==> src/rtl/pipeline_decode.sv <==
// Decode stage: IF/ID latch, field split, register scoreboard and registered ID/EX bundle.
// Fetch -> IF/ID -> ID/EX takes two cycles; decode_stall holds fetch on RAW hazard or execute stall.
module pipeline_decode #(
  parameter int         NUM_REGS   = 8,
  parameter int         REG_BITS   = 3,
  parameter logic [6:0] CMP_OPCODE = 7'b0000101
) (
  input  logic                clk,
  input  logic                reset,
  input  logic [15:0]         fetch_pc,
  input  logic [15:0]         fetch_instr,
  input  logic                fetch_valid,
  input  logic                execute_stall,
  input  logic                execute_flush,
  input  logic                wb_valid,
  input  logic [REG_BITS-1:0] wb_rd,
  output logic                decode_stall,
  output logic                dec_valid,
  output logic [15:0]         dec_pc,
  output logic [6:0]          dec_opcode,
  output logic [REG_BITS-1:0] dec_rd,
  output logic [REG_BITS-1:0] dec_rs1,
  output logic [REG_BITS-1:0] dec_rs2,
  output logic [15:0]         dec_imm,
  output logic                dec_writes_rd,
  output logic                dec_is_cmp
);

  typedef struct packed {
    logic [15:0]         pc;
    logic [6:0]          opcode;
    logic [REG_BITS-1:0] rd;
    logic [REG_BITS-1:0] rs1;
    logic [REG_BITS-1:0] rs2;
    logic [15:0]         imm;
    logic                writes_rd;
    logic                is_cmp;
  } idex_t;

  logic                ifid_vld_q, ifid_vld_d;
  logic [15:0]         ifid_pc_q, ifid_pc_d;
  logic [15:0]         ifid_instr_q, ifid_instr_d;
  logic                idex_vld_q, idex_vld_d;
  idex_t               idex_q, idex_d, id_dec;
  logic [NUM_REGS-1:0] busy_q, busy_d;
  logic                rs1_hz, rs2_hz, hazard, handoff;

  always_comb begin
    id_dec.pc        = ifid_pc_q;
    id_dec.opcode    = ifid_instr_q[15:9];
    id_dec.rd        = ifid_instr_q[8:6];
    id_dec.rs1       = ifid_instr_q[5:3];
    id_dec.rs2       = ifid_instr_q[2:0];
    id_dec.imm       = {{10{ifid_instr_q[5]}}, ifid_instr_q[5:0]};
    id_dec.is_cmp    = (ifid_instr_q[15:9] == CMP_OPCODE);
    id_dec.writes_rd = (ifid_instr_q[15:9] != CMP_OPCODE) && !ifid_instr_q[15] &&
                       (ifid_instr_q[8:6] != '0);
  end

  // A source conflicts with a retired-but-pending write or with the writer sitting in ID/EX.
  assign rs1_hz = (id_dec.rs1 != '0) &&
                  (busy_q[id_dec.rs1] || (idex_vld_q && idex_q.writes_rd && idex_q.rd == id_dec.rs1));
  assign rs2_hz = (id_dec.rs2 != '0) &&
                  (busy_q[id_dec.rs2] || (idex_vld_q && idex_q.writes_rd && idex_q.rd == id_dec.rs2));
  assign hazard       = ifid_vld_q && (rs1_hz || rs2_hz);
  assign decode_stall = !execute_flush && ifid_vld_q && (execute_stall || hazard);
  assign handoff      = idex_vld_q && !execute_stall && !execute_flush;

  always_comb begin
    busy_d = busy_q;
    if (wb_valid && wb_rd != '0) busy_d[wb_rd] = 1'b0;
    if (handoff && idex_q.writes_rd) busy_d[idex_q.rd] = 1'b1;
    busy_d[0] = 1'b0;
  end

  always_comb begin
    ifid_vld_d   = ifid_vld_q;
    ifid_pc_d    = ifid_pc_q;
    ifid_instr_d = ifid_instr_q;
    idex_vld_d   = idex_vld_q;
    idex_d       = idex_q;
    if (execute_flush) begin
      ifid_vld_d = 1'b0;
      idex_vld_d = 1'b0;
    end else if (!execute_stall) begin
      if (hazard) begin
        idex_vld_d = 1'b0;
      end else begin
        idex_vld_d   = ifid_vld_q;
        idex_d       = id_dec;
        ifid_vld_d   = fetch_valid;
        ifid_pc_d    = fetch_pc;
        ifid_instr_d = fetch_instr;
      end
    end
  end

  always_ff @(posedge clk) begin
    if (reset) begin
      ifid_vld_q   <= 1'b0;
      ifid_pc_q    <= '0;
      ifid_instr_q <= '0;
      idex_vld_q   <= 1'b0;
      idex_q       <= '0;
      busy_q       <= '0;
    end else begin
      ifid_vld_q   <= ifid_vld_d;
      ifid_pc_q    <= ifid_pc_d;
      ifid_instr_q <= ifid_instr_d;
      idex_vld_q   <= idex_vld_d;
      idex_q       <= idex_d;
      busy_q       <= busy_d;
    end
  end

  assign dec_valid     = idex_vld_q;
  assign dec_pc        = idex_q.pc;
  assign dec_opcode    = idex_q.opcode;
  assign dec_rd        = idex_q.rd;
  assign dec_rs1       = idex_q.rs1;
  assign dec_rs2       = idex_q.rs2;
  assign dec_imm       = idex_q.imm;
  assign dec_writes_rd = idex_q.writes_rd;
  assign dec_is_cmp    = idex_q.is_cmp;

endmodule

==> config.mk <==
export PLATFORM = ihp-sg13g2
export DESIGN_NAME = pipeline_decode
export DESIGN_NICKNAME = d
export VERILOG_FILES = /design/src/rtl/pipeline_decode.sv
export SDC_FILE = /design/constraint.sdc
export NUM_CORES = 1
export LEC_CHECK = 0
export ABC_CLOCK_PERIOD_IN_PS = 1800
export BUFFER_PORTS_ARGS = -buffer_cell sg13g2_buf_4
export CAP_MARGIN = 5
export CORE_MARGIN = 20
export CORE_UTILIZATION = 55
export DETAILED_ROUTE_END_ITERATION = 10
export GPL_TIMING_DRIVEN = 0
export PLACE_DENSITY = 0.93
export SYNTH_ARGS = -nofsm -noshare
export SYNTH_HDL_FRONTEND = slang
export SYNTH_SLANG_ARGS = --single-unit
==> constraint.sdc <==
create_clock -name clk -period 1.8 [get_ports clk]
set_input_delay 0 -clock clk [delete_from_list [all_inputs] [get_ports clk]]
set_output_delay 0 -clock clk [all_outputs]
set_load 0.03 [all_outputs]
==> impl_metrics.csv, run 1 <==
group,metric,value,unit
place,portBuffers,91,
sta,drv_slew,0,
sta,period_minus_slack,1.65,ns
power_and_ir_drop,power.leakage,236,nW
synth,muxShareOfSynthArea,0.185,
floorplan,core,12300,um^2
sta,drv_fanout,1,
sta,max_freq,605,MHz
synth,syn_area,6970,um^2
global_route,grt-ovfl-total,0,
global_route,grt_use_total,0.0917,
global_route,grt_pass1_wl,24000,um
layout,fill_cells,404,
sta,hold_viol,0,
clock_tree,cts.sinks,75,
sta,finalClockSkew,0.00925,ns
critical_path,crit_arrival,1.86,ns
place,dp_hpwl,11800,um
detailed_routing,via_per_inst,5.31,
floorplan,num_tap_cells,0,
layout,antennaDiodeCount,0,
floorplan,num_rows,29,
synth,yosysSeqAreaShare,0.527,
global_route,antenna_found_initial,0,
detailed_routing,wl,15800,um
place,place_inst,545,
floorplan,start_util,0.566,
sta,setup_viol,0,
floorplan,io_pins,93,
sta,worstMarginPinSlew,0.286,ns
critical_path,crit_required,2.01,ns
global_route,grt_pass1_vias,3385,
clock_tree,root_buffer,"buf_4",
run_status,status,"finished, violations left",
floorplan,die_h,153,um
synth,syn-instance-count,359,
sta,timing.final.ws_setup,0.148,ns
detailed_routing,routedWlPerCell,25.8,um
layout,nets,649,
clock_tree,cts_htree_levels,4,
layout,drive_gt1_frac,0.211,
synth,synth_comb_area_leader,"simple AND/OR/NAND/NOR gates",
clock_tree,cts_buffer_depth,2,
clock_tree,insertion_delay,0.33,ns
detailed_routing,first_pass_iters,4,
critical_path,cp-end-kind,"flip-flop",
power_and_ir_drop,p_per_area,378,nW/um^2
critical_path,critPathLaunchType,"flip-flop",
synth,synth_cell_types,29,
synth,yosys.area_share.simple,0.193,
floorplan,dieWidth,153,um
critical_path,r2r_slack,0.15,ns
clock_tree,cts_inserted_buffers,17,
floorplan,dieArea,23300,um^2
clock_tree,cts_tree,"built",
synth,syn_avg_cell_area,19.4,um^2
detailed_routing,drc,0,
synth,synth_compound_area_frac,0.0292,
sta,period_share,0.918,
place,dpl_worst_slack,-0.413,ns
critical_path,path_class,"flip-flop to flip-flop",
detailed_routing,initialDrtViolationCount,178,
clock_tree,clk_pin_slew,0.03,ns
synth,synth_top_flop_cell,"dfrbpq_1",
detailed_routing,vias,3242,
job,drv_cap,0,
layout,syn_to_final_growth,46.2,%
layout,fin_cells,611,
sta,rsz0062_at_grt,"false",
power_and_ir_drop,vdd_drop_max,4000,uV
synth,ys_warn_count,1,
place,gp_congestion,0.542,
global_route,grt_max_degree,17,
synth,synthXorXnorAreaFrac,0.0104,
critical_path,crit_fanout,8,
run_status,violations,"fanout limit",
layout,postLayoutCoreUtil,0.827,
sta,relSlewSlack,0.886,
synth,ys_ff_latch,75,
detailed_routing,drtAntennaViolNets,0,
min_path,hold_path.class,"input port to flip-flop",
-- layout make-up --
type / count / area (um^2) / area share
clock buffer: 17 / 392 / 0.0385
inverter: 2 / 10.9 / 0.00107
buffer: 38 / 392 / 0.0385
multi-input combinational: 243 / 2910 / 0.286
sequential: 75 / 3680 / 0.361
timing repair buffer: 156 / 2230 / 0.219
clock inverter: 5 / 27.2 / 0.00267
tie: 75 / 544 / 0.0534
-- path summary, 6_finish.rpt --
path / cells past startpoint / startpoint / end
hold / removal: 4 / wb_valid / busy_q[6]
setup / recovery: 11 / dec_writes_rd / dec_pc[10]
hold reg to reg: 2 / busy_q[6] / busy_q[6]
setup reg to reg: 11 / dec_writes_rd / dec_pc[10]
-- through the flow --
stage                     hold WS, ns  setup TNS [ns]  power, mW  area (um^2)
after detailed placement        0.196          -13.64       2.67         8980
after global routing          0.00956               0       3.95        10200
after CTS                     0.00724               0       3.84        10100
after global placement          0.186               0       2.65         8830
after floorplan                0.0799               0       2.55         7510
final                          0.0172               0       3.85        10200
-- cell usage after synthesis, types with 3 or more instances --
| cell type | number | area, um^2 |
|---|---|---|
| buf_1 | 28 | 203 |
| mux2_1 | 67 | 1220 |
| nor2b_1 | 101 | 916 |
| buf_8 | 5 | 118 |
| a21oi_1 | 8 | 72.6 |
| xor2_1 | 4 | 58.1 |
| nor4_1 | 3 | 32.7 |
| nand2_1 | 9 | 65.3 |
| nor2_1 | 6 | 43.5 |
| nor3_1 | 4 | 36.3 |
| buf_2 | 5 | 45.4 |
| o21ai_1 | 10 | 90.7 |
| nand2b_1 | 9 | 81.6 |
| or2_1 | 7 | 63.5 |
| dfrbpq_1 | 75 | 3670 |
-- placed cells by master (no fill, tap or decap) --
cell	count
nor2b_1	101
dlygate4sd3_1	39
nor3_1	4
nand4_1	2
nand2_1	9
buf_1	46
nor4_1	3
mux4_1	2
or2_1	7
nor2_1	6
a21oi_1	8
and4_1	1
tiehi	75
buf_8	27
xnor2_1	1
o21ai_1	10
a221oi_1	1
or4_1	1
buf_4	94
a22oi_1	1
a21oi_2	1
nand3b_1	1
dfrbpq_2	2
dfrbpq_1	73
mux2_1	67
buf_2	5
and2_1	1
nand3_1	2
xor2_1	4
nand2b_1	9
inv_1	7
or3_1	1
-- routing by layer --
metal | vias up | track usage | wire [um]
Metal1 | 1672 | - | -
Metal2 | 1471 | 0.257 | 9230
Metal3 | 99 | 0.126 | 6090
Metal4 | 0 | 0 | 467
Metal5 | - | 0 | 0
-- flip-flops by register name, summed over array words and instances, names as in the netlist --
signal         flops
dec_pc            16
ifid_instr_q      16
ifid_pc_q         16
busy_q             7
dec_opcode         7
dec_rd             3
dec_rs1            3
dec_rs2            2
dec_imm            1
dec_is_cmp         1
dec_valid          1
dec_writes_rd      1
ifid_vld_q         1
-- power by group --
group | switching, mW | total [mW] | internal [mW]
registers | 0.0191 | 2.34 | 2.32
clock network | 0.445 | 1.12 | 0.677
logic | 0.157 | 0.394 | 0.237
-- kinds of logic (layout without fill, tap and decap cells) --
kind of cell              after synthesis  after routing
AOI/OAI and AO/OA                      21             21
xor gates and xnor gates                5              5
buffers and inverters                  40            218
DFF                                    75             75
muxes                                  69             69
other                                   1             75
and+or+nand+nor                       148            148
-- worst max-delay path, cell delays in order, from the launching register on --
cell and delay [ns]:
dfrbpq_1 0.23, nand2_1 0.14, nor4_1 0.28, o21ai_1 0.13, nand4_1 0.08, a21oi_2 0.07
buf_2 0.09, buf_8 0.08, buf_8 0.10, buf_8 0.08, buf_8 0.09, mux2_1 0.15
-- timing repair --
| item | CTS | global route |
|---|---|---|
| endpoints found under the setup margin | 60 | 48 |
| hold buffers | 39 | 0 |
| hold endpoints to repair | 40 | 0 |
| gates resized for setup | 7 | 16 |
| setup buffers | 2 | 3 |
| cloned | 0 | 0 |
| pin swaps | 2 | 2 |
Note: power is estimated with default switching activity, not from simulation.
==> run 2: changes to the inputs <==
Settings changed: ABC_CLOCK_PERIOD_IN_PS 1800 to 2100, CORE_UTILIZATION 55 to 59, PLACE_DENSITY 0.93 to 0.95.
Clock period 1.8 ns to 2.1 ns, I/O delays scaled along.
==> run 2 against run 1 <==
Against the previous run:
- clock skew decreased by 0.0036 ns
- the run still ends with fanout limit unresolved
- cell count unchanged
- critical path depth unchanged
- critical endpoint is now dec_pc[0]
- worst hold slack improved by 0.012 ns
- first-iteration DRC count increased by 70%
- power decreased by 14%
- setup slack got worse by 0.072 ns
- sequential share of layout area increased by 0.22 points
- flip-flop and latch count unchanged
==> impl_metrics.csv, run 2 (same netlist as run 1, synthesis figures left out) <==
group,metric,value,unit
detailed_routing,wl,18600,um
sta,period_minus_slack,2.02,ns
critical_path,cp-end-kind,"flip-flop",
detailed_routing,first_pass_iters,4,
floorplan,num_rows,28,
clock_tree,cts.sinks,75,
run_status,status,"finished, violations left",
global_route,grt_use_total,0.118,
floorplan,dieArea,22100,um^2
power_and_ir_drop,power_frac_comb,0.103,
power_and_ir_drop,clkPwrFrac,0.293,
global_route,grt_pass1_wl,27800,um
clock_tree,cts_inserted_buffers,17,
sta,setup_viol,0,
detailed_routing,vias,3566,
detailed_routing,initialDrtViolationCount,303,
clock_tree,clk_pin_slew,0.04,ns
sta,drv_fanout,1,
detailed_routing,drtAntennaViolNets,0,
sta,max_freq,494,MHz
floorplan,io_pins,93,
global_route,antenna_found_initial,0,
place,gp_congestion,0.533,
clock_tree,cts_htree_levels,4,
power_and_ir_drop,seqPwrFrac,0.604,
layout,regArea,3680,um^2
floorplan,die_h,149,um
place,dp_hpwl,11800,um
layout,nets,649,
critical_path,path_class,"flip-flop to flip-flop",
sta,drv_slew,0,
clock_tree,root_buffer,"buf_4",
layout,fill_cells,299,
layout,final_common_cell,"nor2b_1",
power_and_ir_drop,p_switching,555,uW
floorplan,start_util,0.607,
sta,rsz0062_at_grt,"false",
clock_tree,cts_tree,"built",
layout,multi_input_area,2910,um^2
global_route,grt_max_degree,17,
power_and_ir_drop,swShare,0.167,
job,drv_cap,0,
place,portBuffers,91,
sta,relSlewSlack,0.870,
power_and_ir_drop,p_per_area,328,nW/um^2
sta,worstMarginPinSlew,0.325,ns
floorplan,core,11500,um^2
layout,drive_gt1_frac,0.203,
critical_path,critPathLaunchType,"flip-flop",
run_status,violations,"fanout limit",
critical_path,crit_required,2.31,ns
layout,syn_to_final_growth,45.2,%
floorplan,dieWidth,149,um
power_and_ir_drop,power.leakage,195,nW
sta,whs,0.0294,ns
detailed_routing,routedWlPerCell,30.5,um
global_route,grt_pass1_vias,3614,
power_and_ir_drop,vdd_drop_max,5910,uV
layout,mostFrequentLayoutCells,"nor2b_1 (101), buf_4 (93), tiehi (75)",
detailed_routing,drc,0,
sta,finalSetupTns,0,ns
clock_tree,cts_buffer_depth,2,
critical_path,crit_arrival,2.23,ns
sta,period_share,0.964,
min_path,hold_path.class,"input port to flip-flop",
global_route,grt-ovfl-total,0,
critical_path,crit_fanout,8,
layout,antennaDiodeCount,0,
clock_tree,insertion_delay,0.33,ns
power_and_ir_drop,power.internal,2.76,mW
sta,finalClockSkew,0.00570,ns
detailed_routing,via_per_inst,5.84,
floorplan,num_tap_cells,0,
power_and_ir_drop,fin_total_pwr,3.32,mW
sta,hold_viol,0,
==> run 2: final timing paths <==
kind / slack, ns / end / cells after the start / startpoint
min: 0.03 / dec_writes_rd / 4 / reset
max reg2reg: 0.08 / dec_pc[0] / 11 / ifid_instr_q[0]
min reg2reg: 0.36 / busy_q[3] / 2 / busy_q[3]
max: 0.08 / dec_pc[0] / 11 / ifid_instr_q[0]
==> run 2: power by group through the flow <==
stage	Clock, mW	Combinational (mW)	Sequential, mW
floorplan	0	0.162	2.03
global placement	0	0.254	2.02
detailed placement	0	0.272	2.02
CTS	0.974	0.324	2.00
global route	1.03	0.358	2.00
finish	0.972	0.341	2.00
==> run 2: area by class of cell <==
cell class	instances	area share
Buffer	38	0.0362
Clock buffer	17	0.0387
Sequential cell	75	0.363
Inverter	2	0.00108
Tie cell	75	0.0538
Timing Repair Buffer	156	0.217
Clock inverter	5	0.00269
Multi-Input combinational cell	243	0.288
==> run 2: critical path, stage by stage, from the launching register on <==
cell and delay (ns):
dfrbpq_1 0.18, buf_2 0.14, mux4_1 0.26, nor2b_1 0.10, or2_1 0.11, nand4_1 0.19, a21oi_2 0.18, buf_8 0.12
buf_4 0.14, buf_8 0.10, buf_2 0.16, mux2_1 0.22
==> run 2: timing repair <==
item,4_1_cts,5_1_grt
pin swaps,0,1
setup endpoints to repair,24,24
hold endpoints to repair,40,0
resized for setup,3,3
setup buffers,0,1
hold buffers,43,0
==> run 2: layer usage <==
layer   routed length (um)  vias up  share of wire  GRT usage
Metal2               10600     1686           0.57      0.337
Metal5                  84        -         0.0045          0
Metal4                1430       13          0.077    0.00955
Metal3                6530      194           0.35      0.149
Metal1                   -     1673              -          -
==> run 2: metrics by stage <==
| stage | util | instance area, um^2 | setup slack, ns | cells |
|---|---|---|---|---|
| CTS | 0.880 | 10100 | 0.0190 | 610 |
| global route | 0.882 | 10100 | 0.00781 | 611 |
| detailed placement | 0.782 | 8980 | -0.0945 | 545 |
| global placement | 0.769 | 8830 | 0.515 | 524 |
| finish | 0.882 | 10100 | 0.0752 | 611 |
| floorplan | - | 7510 | 0.646 | 433 |
==> run 3: changes to the inputs <==
Settings changed: ABC_AREA set to 1, CORE_UTILIZATION 59 to 61.
==> run 3 against run 2 <==
Against the previous run:
- the flow still finishes with violations (fanout limit)
- routed wire length grew 28%
- sequential share of layout area decreased by 3.8 points
- setup slack improved by 0.0056 ns
- sequential power increased by 3%
- largest power group unchanged
- highest routed layer unchanged
==> impl_metrics.csv, run 3 <==
group,metric,value,unit
run_status,status,"finished, violations left",
run_status,violations,"fanout limit",
power_and_ir_drop,p_per_area,321,nW/um^2
synth,synth_top_cell_area_share,0.454,
critical_path,cp_slowest_cell,"dfrbpq_1",
sta,whs,0.0422,ns
place,dp_hpwl,14800,um
sta,hold_viol,0,
global_route,use_metal4,0.0251,
layout,drive_gt1_frac,0.252,
min_path,hold_path.class,"input port to flip-flop",
detailed_routing,via_per_inst,5.99,
clock_tree,cts_htree_levels,4,
global_route,metal3_usage,0.179,
detailed_routing,wl_metal3,8840,um
floorplan,num_tap_cells,0,
synth,yosys.cell_count.top_type,"nand2_1",
sta,worstMarginPinSlew,0.389,ns
detailed_routing,vias,4950,
floorplan,dieWidth,155,um
layout,antennaDiodeCount,0,
synth,yosys-top-cells-count,"nand2_1 (97), nand3_1 (82), dfrbpq_1 (75)",
synth,syn-instance-count,565,
detailed_routing,drc,0,
floorplan,die_h,155,um
critical_path,crit_required,2.30,ns
critical_path,endpoint,"dec_opcode[3]",
synth,ys_warn_count,1,
critical_path,r2r_slack,0.08,ns
detailed_routing,route.metal4.wl,2860,um
floorplan,start_util,0.644,
floorplan,io_pins,93,
place,gp_congestion,0.560,
sta,max_freq,495,MHz
clock_tree,clk_pin_slew,0.04,ns
sta,period_share,0.962,
synth,synth_top_flop_cell,"dfrbpq_1",
sta,rsz0062_at_grt,"false",
sta,finalClockSkew,0.00630,ns
power_and_ir_drop,vdd_drop_max,4620,uV
synth,synth_cell_types,29,
global_route,grt_pass1_wl,36900,um
layout,final_common_cell,"buf_4",
place,portBuffers,91,
synth,ys_ff_latch,75,
sta,finalSetupTns,0,ns
critical_path,rr_worst_depth,18,
global_route,antenna_found_initial,0,
critical_path,worstReg2RegStart,"ifid_instr_q[3]",
global_route,grt_max_degree,17,
critical_path,r2r-end,"dec_opcode[3]",
layout,nets,864,
sta,relSlewSlack,0.845,
detailed_routing,initialDrtViolationCount,663,
power_and_ir_drop,power.leakage,205,nW
layout,postLayoutCoreUtil,0.898,
global_route,grt_pass1_vias,4898,
detailed_routing,first_pass_iters,4,
synth,syn_area,8100,um^2
floorplan,dieArea,24100,um^2
detailed_routing,routedWlPerCell,28.9,um
detailed_routing,wl,23900,um
critical_path,slowest_delay,0.19,ns
global_route,grt-ovfl-total,0,
job,drv_cap,0,
critical_path,path_class,"flip-flop to flip-flop",
critical_path,critPathLaunch,"ifid_instr_q[3]",
synth,syn_avg_cell_area,14.3,um^2
layout,mostFrequentLayoutCells,"buf_4 (99), nand2_1 (97), nand3_1 (82)",
synth,yosysSeqAreaShare,0.454,
global_route,use_metal2,0.381,
sta,setup_viol,0,
synth,synth.largest_area_cell,"dfrbpq_1",
critical_path,crit_fanout,8,
detailed_routing,drtAntennaViolNets,0,
clock_tree,root_buffer,"buf_4",
sta,drv_fanout,1,
critical_path,crit_arrival,2.21,ns
clock_tree,cts_tree,"built",
critical_path,critPathLaunchType,"flip-flop",
detailed_routing,wl_metal2,12100,um
clock_tree,cts_buffer_depth,2,
clock_tree,cts_inserted_buffers,17,
sta,period_minus_slack,2.02,ns
floorplan,num_rows,29,
clock_tree,cts.sinks,75,
synth,synth_area_leaders,"dfrbpq_1 (45%), nand3_1 (9.2%), nand2_1 (8.7%)",
clock_tree,insertion_delay,0.34,ns
layout,syn_to_final_growth,39.4,%
floorplan,core,12600,um^2
sta,drv_slew,0,
critical_path,cp_cell_sequence,"buf_8 > nor2_1 > nor2_1 > nand2_1 > nor2_1 > nor2_2 > nand2_1 > nand2_2 > nand2_2 > nand2_2 > buf_8 > buf_2 > buf_8 > buf_2 > buf_8 > buf_2 > a21oi_1 > nor2_1",
global_route,busiest_layer,"Metal2",
global_route,grt_use_total,0.139,
critical_path,cp-end-kind,"flip-flop",
## run 3: cell types whose count changed after synthesis, sizes merged, moves of 2 or more
cell / delta
mux4: -2
nand3: +80
inv: +74
nand2: +121
buf: +16
xor2: -3
mux2: -67
or2: -7
nor2b: -66
nand2b: -4
a21oi: +32
nor2: +37
xnor2: +2
## run 3: cell families after synthesis
family | share of synthesized area
AOI/OAI and AO/OA | 0.0573
xor gates and xnor gates | 0.00717
buffers and inverters | 0.147
DFF | 0.454
other | 0.000896
and+or+nand+nor | 0.334
## run 3: how the worst min path moves through the flow
stage,to,start,cells after the start,slack (ns)
floorplan,decode_stall,execute_flush,1,0.08
global placement,ifid_vld_q,fetch_valid,3,0.19
detailed placement,ifid_vld_q,fetch_valid,3,0.20
CTS,busy_q[4],wb_valid,4,0.01
global route,busy_q[4],wb_valid,4,0.03
finish,busy_q[5],wb_rd[0],4,0.04
## run 3: stage by stage
step / instance area (um^2) / power [mW] / cells / worst slack (ns)
after floorplan: 8640 / 2.38 / 639 / 0.776
after global placement: 9960 / 2.53 / 730 / 0.822
after detailed placement: 10200 / 2.57 / 763 / 0.0792
after CTS: 11300 / 3.59 / 826 / 0.0663
after global routing: 11300 / 3.73 / 826 / 0.0178
final: 11300 / 3.63 / 826 / 0.0808
## run 3: timing repair
| action | CTS | global route |
|---|---|---|
| hold buffers | 41 | 0 |
| endpoints found under the hold margin | 41 | 0 |
| resized for setup | 1 | 3 |
| setup buffers | 0 | 0 |
| endpoints found under the setup margin | 8 | 20 |
## run 3: layout make-up
class / count / area [um^2]
Clock inverter: 5 / 27.2
Inverter: 76 / 441
Multi-Input combinational cell: 358 / 3220
Sequential cell: 75 / 3670
Tie cell: 75 / 544
Fill cell: 328 / 1280
Buffer: 55 / 753
Clock buffer: 17 / 392
Timing Repair Buffer: 165 / 2240
## run 3: worst max-delay path: cells and delay by family (launching register included)
family	cells	cell delay (ns)
buf+inv	7	0.79
simple gates	10	0.75
flops	1	0.19
compound gates	1	0.11
## run 3: power breakdown
group          internal (mW)  switching [mW]  total [mW]
Clock                  0.581           0.402       0.984
Sequential              2.03          0.0315        2.06
Combinational          0.277           0.307       0.584
Total                   2.88           0.741        3.63
## run 3: layer usage
layer	part of all wire	vias to the layer above
Metal1	-	2251
Metal2	0.51	2281
Metal3	0.37	405
Metal4	0.12	13
Metal5	0.0033	-
